**config.mk**
```make
export PLATFORM = asap7
export DESIGN_NAME = dm_arbiter
export DESIGN_NICKNAME = d
export VERILOG_FILES = /design/src/rtl/dm_arbiter.sv
export SDC_FILE = /design/constraint.sdc
export NUM_CORES = 1
export LEC_CHECK = 0
export ABC_AREA = 0
export BUFFER_PORTS_ARGS = -buffer_cell BUFx2_ASAP7_75t_R
export CAP_MARGIN = 10
export CORE_ASPECT_RATIO = 0.5
export CORE_UTILIZATION = 47
export CORNER = BC
export CTS_BUF_LIST = BUFx8_ASAP7_75t_R
export DETAILED_ROUTE_END_ITERATION = 8
export HOLD_SLACK_MARGIN = 2.0
export PLACE_DENSITY = 0.79
export SETUP_SLACK_MARGIN = 2.0
export SLEW_MARGIN = 40
export SYNTH_ARGS = -nofsm -noshare
export SYNTH_HDL_FRONTEND = slang
export SYNTH_SLANG_ARGS = --single-unit
```
**constraint.sdc**
```tcl
# times in ps, capacitances in fF
create_clock -name clk -period 223 [get_ports clk]
set_input_delay 22.3 -clock clk [delete_from_list [all_inputs] [get_ports clk]]
set_output_delay 22.3 -clock clk [all_outputs]
set_load 10 [all_outputs]
```
**src/rtl/dm_arbiter.sv**
```systemverilog
// -----------------------------------------------------------------------------
// dm_arbiter
// Sequencer and round-robin arbiter for the single-port data memory.
// Two requesters share the memory: the CPU MEM-stage data port (C) and the
// device/DMA port (D). The block builds the byte enable and lane-replicated
// write data from the address low bits and access size, and it flags
// misaligned or invalid-size accesses without touching memory.
//
// Ports
//   clk, reset        clock; synchronous active-low reset
//   c_req/c_we/c_addr/c_op/c_wdata   CPU request (held until c_done)
//   c_gnt/c_done/c_aerr/c_rdata      CPU grant pulse, completion, error, load data
//   d_*                              same set for the device/DMA port
//   m_en/m_we/m_addr/m_be/m_wdata    memory access (word address, byte lanes)
//   m_rdata                          memory read word, sampled on last m_en cycle
//   busy                             sequencer not idle
// -----------------------------------------------------------------------------
module dm_arbiter #(
    parameter int MEM_LAT = 1
) (
    input  logic        clk,
    input  logic        reset,

    input  logic        c_req,
    input  logic        c_we,
    input  logic [31:0] c_addr,
    input  logic [1:0]  c_op,
    input  logic [31:0] c_wdata,
    output logic        c_gnt,
    output logic        c_done,
    output logic        c_aerr,
    output logic [31:0] c_rdata,

    input  logic        d_req,
    input  logic        d_we,
    input  logic [31:0] d_addr,
    input  logic [1:0]  d_op,
    input  logic [31:0] d_wdata,
    output logic        d_gnt,
    output logic        d_done,
    output logic        d_aerr,
    output logic [31:0] d_rdata,

    output logic        m_en,
    output logic        m_we,
    output logic [31:0] m_addr,
    output logic [3:0]  m_be,
    output logic [31:0] m_wdata,
    input  logic [31:0] m_rdata,

    output logic        busy
);

    localparam logic PORT_C = 1'b0;
    localparam logic PORT_D = 1'b1;

    // The counter only ever holds MEM_LAT-1 down to 0.
    localparam int              CNT_W    = (MEM_LAT > 1) ? $clog2(MEM_LAT) : 1;
    localparam logic [CNT_W-1:0] CNT_LOAD = CNT_W'(MEM_LAT - 1);
    localparam logic [CNT_W-1:0] CNT_ZERO = CNT_W'(0);

    typedef enum logic [1:0] {
        ST_IDLE   = 2'd0,
        ST_ACCESS = 2'd1,
        ST_DONE   = 2'd2
    } state_t;

    // ------------------------------------------------------------------
    // Helper functions
    // ------------------------------------------------------------------

    // Size/alignment error: invalid size, unaligned word, odd half.
    function automatic logic is_misaligned(input logic [1:0] op, input logic [1:0] lo);
        logic err_v;
        err_v = 1'b0;
        case (op)
            2'd0:    err_v = 1'b1;
            2'd1:    err_v = (lo != 2'b00);
            2'd2:    err_v = lo[0];
            2'd3:    err_v = 1'b0;
            default: err_v = 1'b1;
        endcase
        return err_v;
    endfunction

    // Byte-lane enable for the addressed bytes.
    function automatic logic [3:0] calc_be(input logic [1:0] op, input logic [1:0] lo);
        logic [3:0] be_v;
        be_v = 4'b0000;
        case (op)
            2'd1:    be_v = 4'b1111;
            2'd2:    be_v = lo[1] ? 4'b1100 : 4'b0011;
            2'd3:    be_v = 4'b0001 << lo;
            default: be_v = 4'b0000;
        endcase
        return be_v;
    endfunction

    // Replicate right-aligned store data across all lanes so the byte
    // enable alone selects where it lands.
    function automatic logic [31:0] calc_wdata(input logic [1:0] op, input logic [31:0] wd);
        logic [31:0] wd_v;
        wd_v = 32'h0000_0000;
        case (op)
            2'd1:    wd_v = wd;
            2'd2:    wd_v = {2{wd[15:0]}};
            2'd3:    wd_v = {4{wd[7:0]}};
            default: wd_v = 32'h0000_0000;
        endcase
        return wd_v;
    endfunction

    // Move the addressed lane down to bit 0 and zero the upper bits.
    function automatic logic [31:0] extract(input logic [1:0] op, input logic [1:0] lo,
                                            input logic [31:0] word);
        logic [31:0] sh_v;
        logic [31:0] rd_v;
        sh_v = word >> {lo, 3'b000};
        rd_v = 32'h0000_0000;
        case (op)
            2'd1:    rd_v = sh_v;
            2'd2:    rd_v = {16'h0000, sh_v[15:0]};
            2'd3:    rd_v = {24'h00_0000, sh_v[7:0]};
            default: rd_v = 32'h0000_0000;
        endcase
        return rd_v;
    endfunction

    // ------------------------------------------------------------------
    // State and registers
    // ------------------------------------------------------------------
    state_t           state_r;
    state_t           state_nxt_s;
    logic             last_r;
    logic             owner_r;
    logic             we_r;
    logic [1:0]       op_r;
    logic [1:0]       addr_lo_r;
    logic [CNT_W-1:0] cnt_r;

    logic        c_gnt_r, c_done_r, c_aerr_r;
    logic [31:0] c_rdata_r;
    logic        d_gnt_r, d_done_r, d_aerr_r;
    logic [31:0] d_rdata_r;
    logic        m_en_r, m_we_r;
    logic [31:0] m_addr_r, m_wdata_r;
    logic [3:0]  m_be_r;
    logic        busy_r;

    // Arbitration result (only acted on in IDLE)
    logic        req_any_s;
    logic        win_d_s;
    logic        win_we_s;
    logic [31:0] win_addr_s;
    logic [1:0]  win_op_s;
    logic [31:0] win_wdata_s;
    logic        win_err_s;

    assign req_any_s = c_req | d_req;

    // Round-robin winner select and mux of the winning request fields.
    always_comb begin
        win_d_s = 1'b0;
        if (c_req && d_req) begin
            // Both pending: the port that did not win last time goes now.
            win_d_s = (last_r == PORT_C);
        end else if (d_req) begin
            win_d_s = 1'b1;
        end else begin
            win_d_s = 1'b0;
        end
        win_we_s    = win_d_s ? d_we    : c_we;
        win_addr_s  = win_d_s ? d_addr  : c_addr;
        win_op_s    = win_d_s ? d_op    : c_op;
        win_wdata_s = win_d_s ? d_wdata : c_wdata;
        win_err_s   = is_misaligned(win_op_s, win_addr_s[1:0]);
    end

    // Next-state logic for the access sequencer.
    always_comb begin
        state_nxt_s = state_r;
        case (state_r)
            ST_IDLE: begin
                if (req_any_s) begin
                    // Errored requests skip the memory entirely.
                    state_nxt_s = win_err_s ? ST_DONE : ST_ACCESS;
                end else begin
                    state_nxt_s = ST_IDLE;
                end
            end
            ST_ACCESS: begin
                if (cnt_r == CNT_ZERO) begin
                    state_nxt_s = ST_DONE;
                end else begin
                    state_nxt_s = ST_ACCESS;
                end
            end
            ST_DONE: state_nxt_s = ST_IDLE;
            default: state_nxt_s = ST_IDLE;
        endcase
    end

    // State register.
    always_ff @(posedge clk) begin
        if (!reset) begin
            state_r <= ST_IDLE;
        end else begin
            state_r <= state_nxt_s;
        end
    end

    // Datapath: grant latching, memory drive, completion pulses and load data.
    always_ff @(posedge clk) begin
        if (!reset) begin
            last_r    <= PORT_D;
            owner_r   <= PORT_C;
            we_r      <= 1'b0;
            op_r      <= 2'd0;
            addr_lo_r <= 2'd0;
            cnt_r     <= CNT_ZERO;
            c_gnt_r   <= 1'b0;
            c_done_r  <= 1'b0;
            c_aerr_r  <= 1'b0;
            c_rdata_r <= 32'h0000_0000;
            d_gnt_r   <= 1'b0;
            d_done_r  <= 1'b0;
            d_aerr_r  <= 1'b0;
            d_rdata_r <= 32'h0000_0000;
            m_en_r    <= 1'b0;
            m_we_r    <= 1'b0;
            m_addr_r  <= 32'h0000_0000;
            m_be_r    <= 4'b0000;
            m_wdata_r <= 32'h0000_0000;
            busy_r    <= 1'b0;
        end else begin
            // Handshake outputs are single-cycle pulses.
            c_gnt_r   <= 1'b0;
            c_done_r  <= 1'b0;
            c_aerr_r  <= 1'b0;
            c_rdata_r <= 32'h0000_0000;
            d_gnt_r   <= 1'b0;
            d_done_r  <= 1'b0;
            d_aerr_r  <= 1'b0;
            d_rdata_r <= 32'h0000_0000;
            busy_r    <= (state_nxt_s != ST_IDLE);

            case (state_r)
                ST_IDLE: begin
                    if (req_any_s) begin
                        last_r    <= win_d_s;
                        owner_r   <= win_d_s;
                        we_r      <= win_we_s;
                        op_r      <= win_op_s;
                        addr_lo_r <= win_addr_s[1:0];
                        if (win_d_s) begin
                            d_gnt_r  <= 1'b1;
                            d_done_r <= win_err_s;
                            d_aerr_r <= win_err_s;
                        end else begin
                            c_gnt_r  <= 1'b1;
                            c_done_r <= win_err_s;
                            c_aerr_r <= win_err_s;
                        end
                        if (!win_err_s) begin
                            m_en_r    <= 1'b1;
                            m_we_r    <= win_we_s;
                            m_addr_r  <= {win_addr_s[31:2], 2'b00};
                            m_be_r    <= calc_be(win_op_s, win_addr_s[1:0]);
                            m_wdata_r <= calc_wdata(win_op_s, win_wdata_s);
                            cnt_r     <= CNT_LOAD;
                        end
                    end
                end
                ST_ACCESS: begin
                    if (cnt_r == CNT_ZERO) begin
                        // Last m_en cycle: m_rdata is valid on this edge.
                        m_en_r    <= 1'b0;
                        m_we_r    <= 1'b0;
                        m_addr_r  <= 32'h0000_0000;
                        m_be_r    <= 4'b0000;
                        m_wdata_r <= 32'h0000_0000;
                        if (owner_r == PORT_D) begin
                            d_done_r  <= 1'b1;
                            d_rdata_r <= we_r ? 32'h0000_0000 : extract(op_r, addr_lo_r, m_rdata);
                        end else begin
                            c_done_r  <= 1'b1;
                            c_rdata_r <= we_r ? 32'h0000_0000 : extract(op_r, addr_lo_r, m_rdata);
                        end
                    end else begin
                        cnt_r <= cnt_r - CNT_W'(1);
                    end
                end
                ST_DONE: begin
                    cnt_r <= CNT_ZERO;
                end
                default: begin
                    cnt_r <= CNT_ZERO;
                end
            endcase
        end
    end

    assign c_gnt   = c_gnt_r;
    assign c_done  = c_done_r;
    assign c_aerr  = c_aerr_r;
    assign c_rdata = c_rdata_r;
    assign d_gnt   = d_gnt_r;
    assign d_done  = d_done_r;
    assign d_aerr  = d_aerr_r;
    assign d_rdata = d_rdata_r;
    assign m_en    = m_en_r;
    assign m_we    = m_we_r;
    assign m_addr  = m_addr_r;
    assign m_be    = m_be_r;
    assign m_wdata = m_wdata_r;
    assign busy    = busy_r;

endmodule
```
==> impl_metrics.toml, run 1 <==
[run_status]
status = "finished with violations"
violations = "setup timing"

[sta]
slew_headroom = 0.629
finalMaxSlewViolations = 0
worst_pin_slew_ps = 119
finalCriticalPeriod_ps = 223
rsz0062_at_grt = "yes"
fin_crit_sh = 1.00
setup_viol = 2
setup_tns_ps = -0.335
fin_skew_ps = 4.79
hold_viol = 0
fin_ws_ps = -0.215
clock.fmax_mhz = 4480

[synthesis]
synth_seq_cells = 148
synth-seq-area-share = 0.394
ys_warn_count = 1
netlist.area_leader.share = 0.394
postSynthAreaPerCell_um2 = 0.125
synth-main-ff-cell = "DFFHQNx1"
synth_cells = 878
netlist_top_cells_count = "INVx1, DFFHQNx1, OA211x2, AND2x2, BUFx2"
syn_area_um2 = 110
ys_types = 29
synth_area_leader_cell = "DFFHQNx1"
async_flop_share = 0
yosysMostFrequentCell = "INVx1"
synth_area_leaders = "DFFHQNx1, OA211x2, AOI221x1"

[worst_setup_path]
crit_chain = "OAI21x1, BUFx6f, AO21x1, AOI211x1, BUFx6f, OA21x2, BUFx6f, AOI221x1"
cp-start-kind = "flip-flop"
crit_top_cell = "BUFx6f"
critPathBufInv = 3
critPathTopFamily = "compound AO/OA/AOI/OAI gates"
cpPeakStageDelay_ps = 52
path_max_fanout = 16
slowest_stage = "DFFHQNx2"
critPathRequiredTime_ps = 258
worst-setup-path-type = "reg2reg"
cp_data_arrival_time_ps = 258
endpoint_kind = "flip-flop"

[detailed_routing]
via_count = 9548
route.detailed.drc = 0
m3_length_um = 1410
wl_m2_um = 992
top_layer = "M5"
dr.pass1.iters = 6
drt_iter0_drc = 179
wl_m4_um = 318
wl_per_cell_um = 2.22
antenna_left = 0
routed_wl_um = 2980
viasPerCell = 7.11

[layout]
layout-drive-gt1-share = 0.528
stdcell_count = 1343
diodes = 0
area_delta_synth_final_pct = 31.7
fin_nets = 1422
postLayoutCoreUtil = 0.636

[floorplan]
pin_count = 311
fp.coreArea_um2 = 227
dieArea_um2 = 302
die_x_um = 23.6
initial_core_util = 0.483
die_h_um = 12.8
row_count = 39

[pwr]
internal-power_mw = 1.95
ir_drop_mv = 7.92
leakage_nw = 88.2
swShare = 0.374
seqPwrFrac = 0.379
p_per_area_nw_per_um2 = 21600
switching_power_mw = 1.17
pwr-share-clk = 0.271
power_mw = 3.12
power_frac_comb = 0.351

[clocking]
insertion_delay_ps = 50
cts_tree = "built"
clkTransAtPathRegs_ps = 14
clkSinkCount = 148
htreeDepth = 4
cts_buffer_depth = 2
clockRootBuffer = "BUFx8"
cts_buffers = 17

[placed_design]
place_inst = 1250
hpwl_um = 2300
io_buffers = 308
place_congestion = 0.554

[global_routing]
track_usage = 0.117
grt_pass1_wl_um = 4520
grt.overflow.total = 0
grt_start_max_net_pins = 43
grt_pass1_vias = 8992

[flow_run]
maxCapViolations = 0

[min_path]
min_path_type = "in2reg"
[repair_timing]
item | CTS | global route
pin swaps | 0 | 1
setup buffers | 0 | 5
resized for setup | 3 | 0
endpoints found under the setup margin | 23 | 59
hold buffers | 56 | 1
endpoints found under the hold margin | 52 | 1
[path summary, 6_finish.rpt]
kind,start,to,slack [ps],depth (start not counted)
setup / recovery,last_r$_SDFFE_PN1P_,m_addr[4]$_SDFFE_PN0P_,-0.2,8
hold / removal,c_addr[28],m_addr[28]$_SDFFE_PN0P_,3,4
setup reg to reg,last_r$_SDFFE_PN1P_,m_addr[4]$_SDFFE_PN0P_,-0.2,8
hold reg to reg,m_be[0]$_SDFFE_PN0P_,m_be[0]$_SDFFE_PN0P_,37,1
[cell type report]
type	count	area (um^2)
tap	78	2.27
tie	2	0.0875
clock inverter	15	2.13
multi-input combinational	498	53.8
clock buffer	17	2.97
inverter	159	7.00
sequential	148	43.2
timing repair buffer	426	33.0
fill	1173	82.5
[power groups by stage]
stage | Clock [mW] | Combinational, mW | Sequential [mW]
after floorplan | 0 | 0.811 | 1.21
after global placement | 0 | 1.05 | 1.21
after detailed placement | 0 | 1.06 | 1.21
after CTS | 0.847 | 1.09 | 1.18
after global routing | 0.877 | 1.13 | 1.18
final | 0.843 | 1.09 | 1.18
[registers in the layout, summed over array words and instances, names as in the netlist, 2 cells and up]
name       cells
c_rdata       32
m_wdata       32
m_be           4
op_r           2
m_addr        30
addr_lo_r      2
state_r        2
d_rdata       32
[cells by family after synthesis]
logic type | share of synthesized area
xor gates and xnor gates | 0.00146
buffers and inverters | 0.116
AOI/OAI and AO/OA | 0.278
DFF | 0.394
and+or+nand+nor | 0.210
other | 0.000399
[layer usage]
metal / vias to the layer above / track usage
M6: 0 / 0
M4: 266 / 0.0392
M2: 4824 / 0.244
M5: 0 / 0.0564
M1: 3686 / -
M3: 772 / 0.235
M7: - / 0
[worst reg2reg max path, stage delays in order (launching register included)]
cell,delay [ps]
DFFHQNx2,52
OAI21x1,20
BUFx6f,19
AO21x1,18
AOI211x1,17
BUFx6f,19
OA21x2,24
BUFx6f,20
AOI221x1,21
[placed cells by master (no fill, tap or decap), types with 2 or more instances in the layout]
| master | n |
|---|---|
| DFFHQNx1 | 147 |
| INVx2 | 3 |
| AO21x1 | 39 |
| AO22x1 | 9 |
| INVx4 | 3 |
| NOR2x1 | 46 |
| AOI22x1 | 8 |
| NAND2x1 | 17 |
| AOI211x1 | 2 |
| OR4x1 | 16 |
| OR2x2 | 33 |
| AND2x2 | 82 |
| BUFx2 | 365 |
| AOI221x1 | 41 |
| BUFx6f | 18 |
| TIELOx1 | 2 |
| AOI21x1 | 13 |
| CKINVDCx6p67 | 2 |
| AND4x1 | 3 |
| BUFx3 | 43 |
| INVx3 | 2 |
| AND3x1 | 41 |
| INVx1 | 158 |
| BUFx8 | 17 |
| OAI21x1 | 33 |
| OA211x2 | 85 |
| OA21x2 | 5 |
| INVx5 | 2 |
| OR3x1 | 20 |
| INVx8 | 2 |
[through the flow]
stage               cell area, um^2  hold slack [ps]  setup slack (ps)
CTS                             144             2.12              3.42
finish                          144             3.14            -0.215
global route                    144             2.08             -3.80
floorplan                       110             25.3              1.02
detailed placement              135             36.8             -1.50
global placement                135             38.3              2.35
Note: power is estimated with default switching activity, not from simulation.
==> inputs of run 2 (changes only) <==
- PLACE_DENSITY: 0.79 -> 0.86
==> impl_metrics.toml, run 2 (synthesized netlist as in run 1, its figures left out) <==
[placed_design]
hpwl_um = 2270
io_buffers = 308
place_congestion = 0.551

[clocking]
clockRootBuffer = "BUFx8"
clkTransAtPathRegs_ps = 14
cts_buffer_depth = 2
clkSinkCount = 148
cts_buffers = 17
htreeDepth = 4
cts_tree = "built"
insertion_delay_ps = 50

[floorplan]
die_h_um = 12.8
pin_count = 311
row_count = 39
die_x_um = 23.6
dieArea_um2 = 302
fp.coreArea_um2 = 227
initial_core_util = 0.483

[detailed_routing]
antenna_left = 0
via_count = 9776
wl_per_cell_um = 2.26
dr.pass1.iters = 4
routed_wl_um = 3060
viasPerCell = 7.22
route.detailed.drc = 0
wl_m4_um = 361
wl_m2_um = 976
drt_iter0_drc = 222
m3_length_um = 1500

[layout]
fillers = 1074
final_common_cell = "BUFx2"
layout-drive-gt1-share = 0.531
postLayoutCoreUtil = 0.644
fin_nets = 1433
area_delta_synth_final_pct = 33.2
diodes = 0
most-common-layout-cells = "BUFx2, INVx1, DFFHQNx1"

[pwr]
power_frac_comb = 0.362
p_per_area_nw_per_um2 = 21500
internal-power_mw = 2.00
swShare = 0.363
switching_power_mw = 1.14
seqPwrFrac = 0.376
ir_drop_mv = 10.4
pwr-share-clk = 0.262
leakage_nw = 90.3

[worst_setup_path]
cp-start-kind = "flip-flop"
path_max_fanout = 7
reg2reg_slack_ps = -7
r2r-start = "last_r$_SDFFE_PN1P_"
worst-setup-path-type = "reg2reg"
cp_data_arrival_time_ps = 264
critical_path.reg2reg.endpoint = "m_addr[22]$_SDFFE_PN0P_"
endpoint_kind = "flip-flop"
critPathRequiredTime_ps = 257
ff2ff_path_depth = 9

[global_routing]
grt_start_max_net_pins = 43
grt_pass1_vias = 9120
track_usage = 0.116
grt_pass1_wl_um = 4490
grt.overflow.total = 0

[min_path]
min_path_type = "in2reg"
whs_endpoint = "m_addr[9]$_SDFFE_PN0P_"
min_from = "d_addr[9]"
whs_path_depth = 4

[sta]
finalMaxSlewViolations = 0
worst_pin_slew_ps = 86.2
setup_viol = 55
fin_ws_ps = -7.11
finalCriticalPeriod_ps = 230
fin_skew_ps = 4.86
clock.fmax_mhz = 4350
setup_tns_ps = -209
hold_viol = 0
hold_ws_ps = 4.08
slew_headroom = 0.731
rsz0062_at_grt = "yes"
fin_crit_sh = 1.03

[run_status]
violations = "setup timing"
status = "finished with violations"

[flow_run]
maxCapViolations = 0
-- run 2: changes by cell type in the layout (fill, tap and decap cells not counted) --
cell          before  now
BUFx8             17   19
INVx6              1    0
BUFx4              0    1
BUFx12f            0    2
CKINVDCx6p67       2    0
BUFx16f            0    3
INVx1            158  160
INVx8              2    0
INVx4              3    2
BUFx24             0    1
BUFx6f            18   16
BUFx3             43   49
INVx5              2    4
-- run 2: worst max-delay path: stages, from the launching register on --
cell	delay, ps
DFFHQNx2	53
OAI21x1	13
BUFx3	19
OA211x2	28
AOI211x1	13
BUFx6f	18
NOR2x2	17
BUFx6f	19
BUFx24	19
AOI221x1	12
-- run 2: how the worst max path moves through the flow --
stage / start / end / slack [ps]
final: last_r$_SDFFE_PN1P_ / m_addr[22]$_SDFFE_PN0P_ / -7
after detailed placement: last_r$_SDFFE_PN1P_ / m_wdata[28]$_SDFFE_PN0P_ / -9
after CTS: last_r$_SDFFE_PN1P_ / m_addr[24]$_SDFFE_PN0P_ / 2
after floorplan: last_r$_SDFFE_PN1P_ / m_en$_SDFFE_PN0P_ / 1
after global placement: last_r$_SDFFE_PN1P_ / m_wdata[12]$_SDFFE_PN0P_ / -3
after global routing: last_r$_SDFFE_PN1P_ / m_addr[22]$_SDFFE_PN0P_ / -12
-- run 2: through the flow --
step                std cells  area [um^2]  setup WS, ps  power [mW]
finish                   1354          146         -7.11        3.14
global route             1354          146         -11.8        3.22
CTS                      1327          143          2.18        3.09
detailed placement       1247          135         -8.55        2.27
global placement         1247          135         -3.01        2.26
floorplan                 879          110          1.02        2.02
-- run 2: final cells by class --
| type | count | area [um^2] | area share |
|---|---|---|---|
| sequential | 148 | 43.2 | 0.296 |
| tie | 2 | 0.0875 | 0.000599 |
| timing repair buffer | 437 | 35.3 | 0.241 |
| clock inverter | 13 | 1.22 | 0.00838 |
| inverter | 159 | 7.00 | 0.0479 |
| multi-input combinational | 498 | 53.8 | 0.368 |
| tap | 78 | 2.27 | 0.0156 |
| clock buffer | 19 | 3.32 | 0.0228 |
-- run 2: repair_timing --
action	in CTS	in global routing
pin swaps	1	2
resized for setup	1	7
hold buffers	46	11
cloned	0	7
hold endpoints to repair	50	10
setup buffers	2	9
setup endpoints to repair	68	61
-- run 2: routing by layer --
metal  track usage  part of all wire  vias to the layer above
M7               0                 0                        -
M6               0                 0                        0
M5          0.0530             0.072                        0
M4          0.0433              0.12                      290
M3           0.236              0.49                      839
M2           0.236              0.32                     4939
M1               -                 -                     3708
-- run 2: power by group through the flow --
stage	Sequential [mW]	Clock, mW	Combinational, mW
floorplan	1.21	0	0.811
global placement	1.21	0	1.05
detailed placement	1.21	0	1.06
CTS	1.18	0.826	1.08
global route	1.19	0.857	1.17
finish	1.18	0.824	1.14
==> inputs of run 3 (changes only) <==
- CELL_PAD_IN_SITES_DETAIL_PLACEMENT: default -> 1
- CELL_PAD_IN_SITES_GLOBAL_PLACEMENT: default -> 2
- CORE_UTILIZATION: 47 -> 29
- PLACE_DENSITY: 0.86 -> 0.88
==> impl_metrics.toml, run 3 (synthesized netlist as in run 1, its figures left out) <==
[run_status]
status = "finished, final reports clean"

[pwr]
p_per_area_nw_per_um2 = 21300
swShare = 0.364
power_mw = 3.10
internal-power_mw = 1.97
ir_drop_mv = 6.49
leakage_nw = 88.2
seqPwrFrac = 0.381
pwr-share-clk = 0.257
power_frac_comb = 0.362
switching_power_mw = 1.13

[detailed_routing]
route.detailed.drc = 0
routed_wl_um = 3610
via_count = 9765
dr.pass1.iters = 4
drt_iter0_drc = 204
wl_m4_um = 268
viasPerCell = 6.98
antenna_left = 0
wl_per_cell_um = 2.58
wl_m2_um = 1160
m3_length_um = 1830

[sta]
setup_tns_ps = 0
worst_pin_slew_ps = 106
finalMaxSlewViolations = 0
clock.fmax_mhz = 4490
finalCriticalPeriod_ps = 223
fin_skew_ps = 3.01
rsz0062_at_grt = "yes"
hold_ws_ps = 4.56
fin_crit_sh = 0.999
hold_viol = 0
fin_ws_ps = 0.184
setup_viol = 0
slew_headroom = 0.669

[clocking]
clkSinkCount = 148
insertion_delay_ps = 48
cts_tree = "built"
cts_buffers = 17
clkTransAtPathRegs_ps = 13
clockRootBuffer = "BUFx8"
htreeDepth = 4
cts_buffer_depth = 2

[layout]
fillers = 2366
final_common_cell = "BUFx2"
multi_input_area_um2 = 53.9
diodes = 0
seqCellArea_um2 = 43.2
layout-drive-gt1-share = 0.529
postLayoutCoreUtil = 0.393
fin_nets = 1431
area_delta_synth_final_pct = 32.8
most-common-layout-cells = "BUFx2, INVx1, DFFHQNx1"

[worst_setup_path]
critPathRequiredTime_ps = 270
path_max_fanout = 28
ff2ff_path_depth = 7
cp_data_arrival_time_ps = 270
endpoint_kind = "flip-flop"
cp-start-kind = "flip-flop"
worst-setup-path-type = "reg2reg"

[placed_design]
io_buffers = 308
dpl_worst_slack_ps = -15.1
place_congestion = 0.574
hpwl_um = 2770

[global_routing]
grt_pass1_vias = 9865
track_usage = 0.0922
gr-usage-m3 = 0.202
grt_pass1_wl_um = 5290
grt.overflow.total = 0
grt_start_max_net_pins = 35
top_usage_layer = "M3"
use_m4 = 0.0286
use_m2 = 0.167

[floorplan]
row_count = 50
fp.coreArea_um2 = 370
initial_core_util = 0.296
pin_count = 311
die_h_um = 15.7
dieArea_um2 = 465
die_x_um = 29.5

[min_path]
min_path_type = "in2reg"
whs_path_depth = 4

[flow_run]
maxCapViolations = 0
==> run 3: cell count changes in the layout (fill, tap and decap cells not counted), sizes merged <==
cell,delta
BUF,-3
CKINVDC,-1
INV,-1
NOR2,+1
==> run 3: routing by layer <==
layer  vias to the layer above  share of wire
M4                         327          0.074
M3                         619           0.51
M5                           0          0.095
M6                           0              0
M1                        3703              -
M7                           -              0
M2                        5116           0.32
==> run 3: per-stage QoR <==
stage / instances / instance area, um^2
floorplan: 879 / 110
global placement: 1294 / 135
detailed placement: 1294 / 135
CTS: 1388 / 144
global route: 1398 / 146
finish: 1398 / 146
==> run 3: power by group through the flow <==
stage	clock network (mW)	registers [mW]	logic (mW)
2_1_floorplan	0	1.21	0.811
3_3_place_gp	0	1.21	1.06
3_5_place_dp	0	1.21	1.07
4_1_cts	0.802	1.18	1.11
5_1_grt	0.837	1.19	1.16
6_report	0.796	1.18	1.12
==> run 3: cell type report <==
cell class                 instances  area share
tie                                2    0.000601
clock inverter                    11     0.00521
timing repair buffer             434       0.231
clock buffer                      19      0.0228
multi-input combinational        499       0.370
tap                              126      0.0252
sequential                       148       0.297
inverter                         159      0.0481
==> run 3: path summary, 6_finish.rpt <==
| check | startpoint | end | slack [ps] |
|---|---|---|---|
| worst max-delay path | last_r$_SDFFE_PN1P_ | m_wdata[11]$_SDFFE_PN0P_ | 0.2 |
| worst min-delay path | d_addr[2] | m_addr[2]$_SDFFE_PN0P_ | 5 |
| worst max register to register | last_r$_SDFFE_PN1P_ | m_wdata[11]$_SDFFE_PN0P_ | 0.2 |
| worst min register to register | m_be[0]$_SDFFE_PN0P_ | m_be[0]$_SDFFE_PN0P_ | 37 |
==> run 3: critical path, cell delays in order (launching register included) <==
cell      delay [ps]
DFFHQNx1          49
BUFx3             19
OA211x2           19
AO21x1            15
AOI211x1          21
BUFx8             32
OR4x1             29
OA211x2           27
==> run 3: timing repair <==
action                                  CTS  global route
hold endpoints to repair                 47             5
setup buffers                             2             1
pin swaps                                 1            14
endpoints found under the setup margin   57            64
hold buffers                             61             5
resized for setup                         4            10
gates cloned                              1             4
